[src/rtl/sfx_pkg.sv]
// Shared types and tables for the sound effect block: effect IDs, note
// half-periods and the per-effect step sequence ROM.
package sfx_pkg;

  localparam int NOTE_W = 3;
  localparam int DUR_W  = 5;
  localparam int STEP_W = 2;
  localparam int DIV_W  = 16;

  // Enum order doubles as priority: a larger value wins.
  typedef enum logic [2:0] {
    NONE    = 3'd0,
    TICK    = 3'd1,
    EAT     = 3'd2,
    SUCCESS = 3'd3,
    FAILURE = 3'd4
  } fx_e;

  typedef struct packed {
    logic [NOTE_W-1:0] note;
    logic [DUR_W-1:0]  dur;
  } step_t;

  function automatic logic [DIV_W-1:0] note_half(input logic [NOTE_W-1:0] n);
    logic [DIV_W-1:0] hp;
    case (n)
      3'd1:    hp = 16'd48000;
      3'd2:    hp = 16'd38000;
      3'd3:    hp = 16'd32000;
      3'd4:    hp = 16'd24000;
      3'd5:    hp = 16'd19000;
      3'd6:    hp = 16'd16000;
      3'd7:    hp = 16'd12000;
      default: hp = '0;
    endcase
    return hp;
  endfunction

  function automatic step_t seq_rom(input fx_e fx, input logic [STEP_W-1:0] s);
    step_t r;
    r = '0;
    case (fx)
      TICK: r = {3'd7, 5'd1};
      EAT:
        case (s)
          2'd0:    r = {3'd5, 5'd3};
          default: r = {3'd7, 5'd3};
        endcase
      SUCCESS:
        case (s)
          2'd0:    r = {3'd3, 5'd6};
          2'd1:    r = {3'd4, 5'd6};
          2'd2:    r = {3'd5, 5'd6};
          default: r = {3'd7, 5'd12};
        endcase
      FAILURE:
        case (s)
          2'd0:    r = {3'd4, 5'd8};
          2'd1:    r = {3'd3, 5'd8};
          2'd2:    r = {3'd2, 5'd8};
          default: r = {3'd1, 5'd16};
        endcase
      default: r = '0;
    endcase
    return r;
  endfunction

  function automatic logic [STEP_W-1:0] last_step(input fx_e fx);
    logic [STEP_W-1:0] l;
    case (fx)
      EAT:              l = 2'd1;
      SUCCESS, FAILURE: l = 2'd3;
      default:          l = 2'd0;
    endcase
    return l;
  endfunction

endpackage

[src/rtl/tone_gen.sv]
// Square-wave generator: counts clk cycles and toggles the output every
// half_period cycles. A zero half-period is a rest and holds the wave low.
module tone_gen
  import sfx_pkg::*;
(
  input  logic             clk,
  input  logic             rst_n,
  input  logic             clear,
  input  logic [DIV_W-1:0] half_period,
  output logic             wave
);

  logic [DIV_W-1:0] div_q, div_d;
  logic             wave_q, wave_d;

  always_comb begin
    div_d  = div_q + 1'b1;
    wave_d = wave_q;
    if (clear || half_period == '0) begin
      div_d  = '0;
      wave_d = 1'b0;
    end else if (div_q == half_period - 1'b1) begin
      div_d  = '0;
      wave_d = ~wave_q;
    end
  end

  always_ff @(posedge clk) begin
    if (!rst_n) begin
      div_q  <= '0;
      wave_q <= 1'b0;
    end else begin
      div_q  <= div_d;
      wave_q <= wave_d;
    end
  end

  assign wave = wave_q;

endmodule

[src/rtl/sound_fx.sv]
// Game sound effect sequencer, driven by the game top's tick/eat/success/
// failure flags and VGA vsync; plays prioritized note sequences timed in frames.
module sound_fx
  import sfx_pkg::*;
(
  input  logic clk,
  input  logic rst_n,
  input  logic i_vsync,
  input  logic i_tick,
  input  logic i_eat,
  input  logic i_success,
  input  logic i_failure,
  input  logic i_mute,
  output logic o_audio,
  output logic o_busy
);

  typedef enum logic {IDLE, PLAY} state_e;

  state_e            state_q;
  fx_e               fx_q, req;
  logic [STEP_W-1:0] step_q;
  logic [DUR_W-1:0]  fcnt_q;
  logic              vsync_q, tick_q, eat_q, succ_q, fail_q;
  logic              vs_rise, accept, step_done, tg_clear, wave;
  step_t             cur;

  always_comb begin
    vs_rise = i_vsync & ~vsync_q;
    req     = NONE;
    if      (i_failure & ~fail_q) req = FAILURE;
    else if (i_success & ~succ_q) req = SUCCESS;
    else if (i_eat & ~eat_q)      req = EAT;
    else if (i_tick & ~tick_q)    req = TICK;
    // Equal priority restarts; lower priority is dropped outright.
    accept    = (req != NONE) && (state_q == IDLE || req >= fx_q);
    cur       = seq_rom(fx_q, step_q);
    step_done = (state_q == PLAY) && !accept && vs_rise && (fcnt_q + 1'b1 == cur.dur);
    tg_clear  = (state_q != PLAY) || accept || step_done;
  end

  always_ff @(posedge clk) begin
    if (!rst_n) begin
      state_q <= IDLE;
      fx_q    <= NONE;
      step_q  <= '0;
      fcnt_q  <= '0;
      vsync_q <= 1'b0;
      tick_q  <= 1'b0;
      eat_q   <= 1'b0;
      succ_q  <= 1'b0;
      fail_q  <= 1'b0;
    end else begin
      vsync_q <= i_vsync;
      tick_q  <= i_tick;
      eat_q   <= i_eat;
      succ_q  <= i_success;
      fail_q  <= i_failure;
      if (accept) begin
        state_q <= PLAY;
        fx_q    <= req;
        step_q  <= '0;
        fcnt_q  <= '0;
      end else if (state_q == PLAY && vs_rise) begin
        if (step_done) begin
          fcnt_q <= '0;
          if (step_q == last_step(fx_q)) begin
            state_q <= IDLE;
            fx_q    <= NONE;
            step_q  <= '0;
          end else begin
            step_q <= step_q + 1'b1;
          end
        end else begin
          fcnt_q <= fcnt_q + 1'b1;
        end
      end
    end
  end

  tone_gen u_tone (
    .clk        (clk),
    .rst_n      (rst_n),
    .clear      (tg_clear),
    .half_period(note_half(cur.note)),
    .wave       (wave)
  );

  assign o_busy  = (state_q == PLAY);
  assign o_audio = wave & ~i_mute;

endmodule

[config.mk]
export PLATFORM = asap7
export DESIGN_NAME = sound_fx
export DESIGN_NICKNAME = d
export VERILOG_FILES = /design/src/rtl/sfx_pkg.sv /design/src/rtl/tone_gen.sv /design/src/rtl/sound_fx.sv
export SDC_FILE = /design/constraint.sdc
export NUM_CORES = 1
export LEC_CHECK = 0
export BUFFER_PORTS_ARGS = -buffer_cell BUFx4_ASAP7_75t_R
export CAP_MARGIN = 40
export CORE_AREA = 1 1 9.3 9.5
export CORNER = BC
export DETAILED_ROUTE_END_ITERATION = 12
export DIE_AREA = 0 0 10.3 10.5
export GPL_ROUTABILITY_DRIVEN = 0
export PLACE_DENSITY = 0.78
export REMOVE_ABC_BUFFERS = 1
export SLEW_MARGIN = 15
export SYNTH_ARGS = -nofsm -noshare
export SYNTH_HDL_FRONTEND = slang
export SYNTH_SLANG_ARGS = --single-unit
[constraint.sdc]
# times in ps, capacitances in fF
create_clock -name clk -period 450 [get_ports clk]
set_input_delay 22.5 -clock clk [delete_from_list [all_inputs] [get_ports clk]]
set_output_delay 22.5 -clock clk [all_outputs]
set_load 5 [all_outputs]
==> results of run 1 <==
## cell usage after synthesis (4+ instances only)
master | count | share of area
AO22x1 | 4 | 0.015
INVx1 | 15 | 0.018
AND2x2 | 20 | 0.048
AO32x1 | 6 | 0.019
OR2x2 | 7 | 0.017
AO21x1 | 23 | 0.056
OA211x2 | 5 | 0.016
AND4x1 | 7 | 0.020
AOI211x1 | 6 | 0.029
DFFHQNx1 | 33 | 0.27
XNOR2x2 | 6 | 0.027
NAND2x1 | 19 | 0.046
XOR2x2 | 10 | 0.044
AO221x1 | 4 | 0.016
AND3x1 | 26 | 0.063
OR4x1 | 8 | 0.023
BUFx2 | 10 | 0.020
AOI21x1 | 7 | 0.023
OAI21x1 | 10 | 0.032
OR3x1 | 11 | 0.027
OR5x1 | 5 | 0.016
OA21x2 | 6 | 0.017
NOR2x1 | 8 | 0.019
## final cells by class
cell class,count,area (sq um),area share
Clock buffer,8,0.904,0.0235
Inverter,15,0.656,0.0171
Multi-Input combinational cell,220,24.2,0.629
Sequential cell,33,9.62,0.251
Tap cell,62,1.81,0.0471
Timing Repair Buffer,13,1.24,0.0323
## worst max path at each step
stage | startpoint | to | slack (ps) | cells past startpoint
floorplan | fx_q[2] | u_tone.div_q[1] | 122 | 7
global placement | fx_q[2] | u_tone.div_q[9] | 127 | 7
detailed placement | fx_q[2] | u_tone.div_q[9] | 122 | 7
CTS | fx_q[2] | u_tone.div_q[9] | 122 | 7
global route | fx_q[2] | u_tone.div_q[9] | 111 | 7
finish | fx_q[2] | u_tone.div_q[9] | 117 | 7
## through the flow
step / instances / utilization / setup slack (ps) / hold slack, ps / cell area, sq um
2_1_floorplan: 268 / - / 122 / 24.7 / 34.4
3_3_place_gp: 341 / 0.540 / 127 / 44.6 / 37.3
3_5_place_dp: 341 / 0.540 / 122 / 44.7 / 37.3
4_1_cts: 349 / 0.553 / 122 / 0.719 / 38.2
5_1_grt: 351 / 0.555 / 111 / 0.180 / 38.4
6_report: 351 / 0.555 / 117 / 1.81 / 38.4
## sequential cells by signal (all words and copies together) (netlist names)
| signal | count |
|---|---|
| o_busy | 1 |
| tick_q | 1 |
| u_tone.wave | 1 |
| fail_q | 1 |
| fcnt_q | 5 |
| succ_q | 1 |
| u_tone.div_q | 16 |
| step_q | 2 |
| eat_q | 1 |
| fx_q | 3 |
| vsync_q | 1 |
## cells by family after synthesis
group / Yosys count
flops: 33
xor+xnor: 16
buf+inv: 33
compound gates: 80
simple gates: 124
## power by group through the flow
stage	registers (mW)	clock network, mW	logic [mW]
5_1_grt	0.120	0.0908	0.0582
3_5_place_dp	0.124	0	0.0555
3_3_place_gp	0.124	0	0.0551
4_1_cts	0.119	0.0870	0.0556
6_report	0.119	0.0863	0.0561
2_1_floorplan	0.123	0	0.0461
## layer usage
metal,global-route usage,part of all wire,up-vias
M7,0,0,-
M6,0,0,0
M5,0.0179,0.016,0
M4,0.0173,0.085,12
M3,0.141,0.50,135
M2,0.166,0.40,1411
M1,-,-,1045
## worst register-to-register path: stages, from the launching register on
cell and delay, ps:
DFFHQNx1 85, INVx1 59, OA211x2 52, AO21x1 19, XOR2x2 19, OR5x1 38
OA21x2 34, AND2x2 28
==> metrics.yaml, run 1 <==
crit_buf_inv: 1
critical_path_class: "flip-flop to flip-flop"
hold_depth: 2
diodes: 0
grt_overflow: 0
dr.pass1.iters: 4
io-pin-count: 10
drive_above_1_share: 0.315
finClkSkew_ps: 3.83
die_x_um: 10.3
hold_buffers: 0
synthSimpleGateAreaFrac: 0.327
ys.flop_type: "DFFHQNx1"
rows: 31
area_growth_pct: 6.26
syn_avg_cell_area_sq_um: 0.126
rr_worst_depth: 7
min_from: "i_eat"
min_to: "eat_q"
yosysUniqueCellTypes: 42
place_hpwl_um: 451
crit_path_max_incr_delay_ps: 85
grt_pass1_vias: 2261
static-leakage-power_nw: 24.3
cp.required_ps: 488
ys_seq_area_frac: 0.266
power_frac_seq: 0.456
netSwitchingPower_mw: 0.0735
wl_m3_um: 304
final_common_cell: "DFFHQNx1"
drv_slew: 0
hold_path_class: "primary input to flip-flop"
synthAdderAreaFrac: 0
drtIter0Drc: 78
cts_resized: 0
maxCapViolations: 0
rrSetupSlack_ps: 117
cp_slowest_cell: "DFFHQNx1"
critPathLaunchType: "flip-flop"
tightest_slew_ps: 125
cts_buffer_depth: 2
fin_crit_ps: 333
numClockSinks: 33
fin_tns_setup_ps: 0
n_fill_cell: 349
hold_viol: 0
status: "complete, no violations"
grt_max_degree: 23
clk_pin_slew_ps: 24
wl_m2_um: 244
grt_usage: 0.0707
synth_comb_area_leader: "simple AND/OR/NAND/NOR gates"
vias: 2603
wl_per_cell_um: 1.74
drt-total-wl_um: 611
combPwrFrac: 0.214
post-route-period-util: 0.739
internal_power_mw: 0.188
relSlewSlack: 0.609
synth.ff_latch_count: 33
clkPwrFrac: 0.330
clkLatencyLatePin_ps: 38
die-area_sq_um: 108
cts_post_setup_buffers_inserted: 0
path_cells: "INVx1, OA211x2, AO21x1, XOR2x2, OR5x1, OA21x2, AND2x2"
ant_nets: 0
cts_root_buf: "BUFx2"
yosysWarnings: 1
async_flop_share: 0
p_sw_frac: 0.281
powerDensity_mw_per_mm2: 6820
grt_pass1_wl_um: 1020
critPathMaxFanout: 20
cts_buffers: 5
synth-xor-area-share: 0.0710
wl_m4_um: 52
synth_compound_area_frac: 0.271
synth_area_sq_um: 36.1
clock.fmax_mhz: 3010
cp.arrival_ps: 370
critPathCaptureType: "flip-flop"
drc_errors: 0
fin_nets: 296
r2r_start: "fx_q[2]"
core_sq_um: 69.2
vdd_drop_max_v: 0.00160
cts_tree: "built"
layout_common_cells: "DFFHQNx1 (33), AND3x1 (26), AO21x1 (23), AND2x2 (20), NAND2x1 (19)"
via_per_inst: 7.42
htree_levels: 2
rsz0062_at_grt: "no"
start_util: 0.522
path_delay_family: "compound AO/OA/AOI/OAI gates"
die_h_um: 10.5
worstReg2RegEnd: "u_tone.div_q[9]"
syn_inst: 286
portBuffers: 9
setup_viol: 0
power_mw: 0.262
(Power assumes the default switching activity.)
==> inputs of run 2 (changes only) <==
Clock period 450 ps to 340 ps, I/O delays scaled along.
==> metrics.yaml, run 2 (synthesized netlist as in run 1, its figures left out) <==
io-pin-count: 10
hold_depth: 3
final_cells: 358
ant_nets: 0
place_area_sq_um: 37.7
n_fill_cell: 369
portBuffers: 9
powerDensity_mw_per_mm2: 8130
dr.pass1.iters: 4
cts_root_buf: "BUFx2"
critPathLaunchType: "flip-flop"
vias: 2598
min_to: "tick_q"
cp.arrival_ps: 349
rows: 31
drive_above_1_share: 0.331
top_register: "u_tone.div_q"
die_x_um: 10.3
layout_common_cells: "DFFHQNx1 (33), AND3x1 (26), AO21x1 (23), AND2x2 (20), NAND2x1 (19)"
die_h_um: 10.5
finClkSkew_ps: 3.39
hold_ws_ps: 8.19
vdd_drop_max_v: 0.00164
rr_worst_depth: 7
clock.fmax_mhz: 3210
grt_max_degree: 22
cts_post_setup_buffers_inserted: 0
static-leakage-power_nw: 24.6
die-area_sq_um: 108
grt_pass1_wl_um: 1040
cts_buffers: 5
drc_errors: 0
start_util: 0.522
fin_nets: 304
hold_path_class: "primary input to flip-flop"
drtIter0Drc: 83
drt-total-wl_um: 621
rrSetupSlack_ps: 29
area_growth_pct: 7.06
via_per_inst: 7.26
wl_per_cell_um: 1.73
clkLatencyLatePin_ps: 38
stdcell_area_sq_um: 38.7
critical_path_class: "flip-flop to flip-flop"
cp.required_ps: 378
relSlewSlack: 0.697
largest_reg_flops: 16
grt_overflow: 0
cts_buffer_depth: 2
tightest_slew_ps: 96.8
place_hpwl_um: 456
hold_viol: 0
worstReg2RegEnd: "u_tone.div_q[9]"
core_sq_um: 69.2
final_common_cell: "DFFHQNx1"
top_regs: "u_tone.div_q: 16 flops, fcnt_q: 5 flops, fx_q: 3 flops"
maxCapViolations: 0
cp_slowest_cell: "DFFHQNx1"
grt_pass1_vias: 2306
htree_levels: 2
cts_tree: "built"
critPathCaptureType: "flip-flop"
numClockSinks: 33
rsz0062_at_grt: "no"
r2r_start: "fx_q[2]"
post-route-period-util: 0.915
setup_viol: 0
grt_usage: 0.0721
status: "complete, no violations"
dp.cells: 345
fin_tns_setup_ps: 0
min_from: "i_tick"
fin_crit_ps: 311
crit_path_max_incr_delay_ps: 73
clk_pin_slew_ps: 22
path_cells: "INVx1, OA211x2, AO21x1, XOR2x2, OR5x1, OA21x2, AND2x2"
drv_slew: 0
cts_resized: 0
critPathMaxFanout: 16
diodes: 0
-- run 2: cell count changes in the layout (fill, tap and decap cells not counted) --
cell / delta
BUFx2: +4
BUFx4f: +1
BUFx12: -2
BUFx3: +4
-- run 2: worst max-delay path, delay by kind of cell (launching register included) --
kind                      cells  cell delay, ps
AOI/OAI and AO/OA             3             101
DFF                           1              73
and+or+nand+nor               2              62
buffers and inverters         1              50
xor gates and xnor gates      1              19
-- run 2: final cells by class --
cell class	count	area, sq um	area share
inverter	15	0.656	0.0170
sequential	33	9.62	0.249
tap	62	1.81	0.0467
clock buffer	7	0.554	0.0143
timing repair buffer	21	1.88	0.0486
multi-input combinational	220	24.2	0.625
-- run 2: how the worst max path moves through the flow --
| stage | start | end | slack, ps | depth (start not counted) |
|---|---|---|---|---|
| floorplan | fx_q[2] | u_tone.div_q[1] | 12 | 7 |
| global placement | fx_q[2] | u_tone.div_q[9] | 35 | 7 |
| detailed placement | fx_q[2] | u_tone.div_q[9] | 31 | 7 |
| CTS | fx_q[2] | u_tone.div_q[9] | 33 | 7 |
| global route | fx_q[2] | u_tone.div_q[9] | 21 | 7 |
| finish | fx_q[2] | u_tone.div_q[9] | 29 | 7 |
-- run 2: power by group --
part	internal (mW)	switching [mW]	leakage, nW
Clock	0.0306	0.0495	0.348
Combinational	0.0395	0.0398	18.9
Sequential	0.148	0.00673	5.40
-- run 2: metrics by stage --
step	utilization	total power, mW	setup WS, ps
3_5_place_dp	0.545	0.238	30.9
6_report	0.559	0.315	28.8
4_1_cts	0.558	0.314	33.1
5_1_grt	0.559	0.323	20.8
2_1_floorplan	-	0.224	12.0
3_3_place_gp	0.545	0.238	34.5
-- run 2: timing repair --
item | CTS | global route
endpoints found under the setup margin | 0 | 0
endpoints found under the hold margin | 5 | 5
hold buffers | 5 | 1
-- run 2: routing by layer --
metal | global-route usage | part of all wire | vias to the layer above | wire [um]
M3 | 0.142 | 0.50 | 134 | 308
M2 | 0.171 | 0.41 | 1395 | 255
M5 | 0.0187 | 0.016 | 0 | 10
M7 | 0 | 0 | - | 0
M4 | 0.0176 | 0.077 | 9 | 48
M6 | 0 | 0 | 0 | 0
M1 | - | - | 1060 | -
==> inputs of run 3 (changes only) <==
Settings changed: CORE_AREA 1 1 9.3 9.5 to 1 1 9.7 9.9, DIE_AREA 0 0 10.3 10.5 to 0 0 10.7 10.9, PLACE_DENSITY 0.78 to 0.84, SYNTH_HIERARCHICAL set to 1, SYNTH_MINIMUM_KEEP_SIZE set to 0.
==> metrics.yaml, run 3 <==
synth_comb_area_leader: "simple AND/OR/NAND/NOR gates"
post-route-period-util: 0.972
drc_errors: 0
cp.arrival_ps: 361
core_sq_um: 74.6
tightest_slew_ps: 63.0
top_register: "u_tone/div_q"
rrSetupSlack_ps: 9
crit_buf_inv: 1
syn_inst: 314
cts_buffer_depth: 2
start_util: 0.528
synth-xor-area-share: 0.140
rsz0062_at_grt: "no"
hold_ws_ps: 7.59
rows: 32
relSlewSlack: 0.803
cts_buffers: 5
syn_avg_cell_area_sq_um: 0.125
maxCapViolations: 0
clk_pin_slew_ps: 25
fin_crit_ps: 331
place_hpwl_um: 520
finClkSkew_ps: 4.10
power_mw: 0.459
drive_above_1_share: 0.393
cts_post_setup_buffers_inserted: 0
layout_common_cells: "DFFHQNx1 (31), AND3x1 (29), NAND2x1 (21), AND2x2 (20)"
hold_path_class: "primary input to flip-flop"
io-pin-count: 10
clkLatencyLatePin_ps: 39
drt-total-wl_um: 678
cp_slowest_cell: "DFFHQNx2"
wl_m2_um: 261
numClockSinks: 33
status: "complete, no violations"
cts_root_buf: "BUFx2"
critPathMaxFanout: 8
vdd_drop_max_v: 0.00360
yosysUniqueCellTypes: 44
dr.pass1.iters: 4
ys_seq_area_frac: 0.244
htree_levels: 2
setup_viol: 0
critPathCaptureType: "flip-flop"
diodes: 0
synthSimpleGateAreaFrac: 0.342
powerDensity_mw_per_mm2: 10300
cts_tree: "built"
synth_top_area_frac: 0.244
cp.required_ps: 370
critPathLaunchType: "flip-flop"
yosysWarnings: 33
grt_pass1_wl_um: 1130
synth_area_sq_um: 39.4
largest_reg_flops: 16
wl_per_cell_um: 1.63
grt_pass1_vias: 2688
top_regs: "u_tone/div_q: 16 flops, fcnt_q: 5 flops, fx_q: 3 flops"
ys.flop_type: "DFFHQNx1"
synthAdderAreaFrac: 0.00333
critical_path_class: "flip-flop to flip-flop"
drtIter0Drc: 50
vias: 2833
die-area_sq_um: 117
synthTopCellsByCount: "DFFHQNx1 (33), AND3x1 (29), NAND2x1 (21), AND2x2 (20)"
path_delay_family: "simple AND/OR/NAND/NOR gates"
async_flop_share: 0
die_h_um: 10.9
post-place-ws_ps: 5.23
ys_top_cells_by_area: "DFFHQNx1 (24%), XNOR2x2 (6.5%), AND3x1 (6.4%), XOR2x2 (5.7%), NAND2x1 (4.7%)"
crit_path_max_incr_delay_ps: 54
die_x_um: 10.7
final_common_cell: "DFFHQNx1"
portBuffers: 9
ant_nets: 0
clock.fmax_mhz: 3020
timing.final.ws_setup_ps: 9.35
wl_m4_um: 47
wl_m3_um: 355
grt_max_degree: 17
path_cells: "AND2x2, BUFx3, AND2x2, OA21x2, AO21x1, OR5x1, OR4x1, XOR2x2, OR5x1, OA31x2, AND3x1"
grt_overflow: 0
fin_nets: 358
hold_viol: 0
synth.most_common_cell: "DFFHQNx1"
area_growth_pct: 13.0
drv_slew: 0
fin_tns_setup_ps: 0
synth_compound_area_frac: 0.208
yosysTopAreaCell: "DFFHQNx1"
via_per_inst: 6.83
grt_usage: 0.0723
synth.ff_latch_count: 33
static-leakage-power_nw: 29.7
run 3: kinds of logic (layout without fill, tap and decap cells):
group                    count (synthesis)  in the layout
buffers and inverters                   35             56
flip-flops                              33             33
AND/OR/NAND/NOR                        143            143
adder cells (fa/ha/maj)                  1              1
AO/OA/AOI/OAI                           67             68
XOR/XNOR                                34             34
other                                    1             16
run 3: worst register-to-register path, stage delays in order (launching register included):
cell and delay (ps):
DFFHQNx2 54, AND2x2 23, BUFx3 16, AND2x2 17, OA21x2 13, AO21x1 21, OR5x1 37, OR4x1 36
XOR2x2 27, OR5x1 20, OA31x2 35, AND3x1 23
run 3: what timing repair did:
action | in CTS | in global routing
hold buffers | 6 | 0
endpoints found under the setup margin | 0 | 14
hold endpoints to repair | 6 | 0
resized for setup | 0 | 3
run 3: layout make-up:
class                   instances  area [sq um]
flip-flops and latches         33          9.65
well taps                      64          1.87
repair buffers                 29          2.64
tie cells                      16         0.700
clock buffers                   8          1.27
fillers                       385          30.1
inverters                      19         0.860
multi-input cells             246          27.5
run 3: path summary, 6_finish.rpt:
path | start | endpoint | depth (start not counted)
worst max-delay path | fx_q[1] | u_tone/div_q[11] | 11
worst min-delay path | i_tick | tick_q | 3
worst max register to register | fx_q[1] | u_tone/div_q[11] | 11
worst min register to register | u_tone/div_q[14] | u_tone/div_q[14] | 2
run 3: metal layers:
metal	GRT usage	part of all wire	vias to the layer above
M1	-	-	1161
M2	0.157	0.38	1520
M3	0.155	0.52	138
M4	0.0174	0.069	14
M5	0.0173	0.021	0
M6	0	0	0
M7	0	0	-
run 3: stage by stage:
step / area [sq um] / instances / utilization
global route: 44.5 / 415 / 0.596
global placement: 42.6 / 400 / 0.570
CTS: 44.3 / 414 / 0.593
floorplan: 38.5 / 313 / -
detailed placement: 42.6 / 400 / 0.570
finish: 44.5 / 415 / 0.596
run 3: power breakdown:
part	internal [mW]	switching [mW]	total [mW]	leakage [nW]
sequential	0.149	0.00493	0.154	5.48
clock	0.0983	0.0540	0.152	1.13
combinational	0.0793	0.0733	0.153	23.1
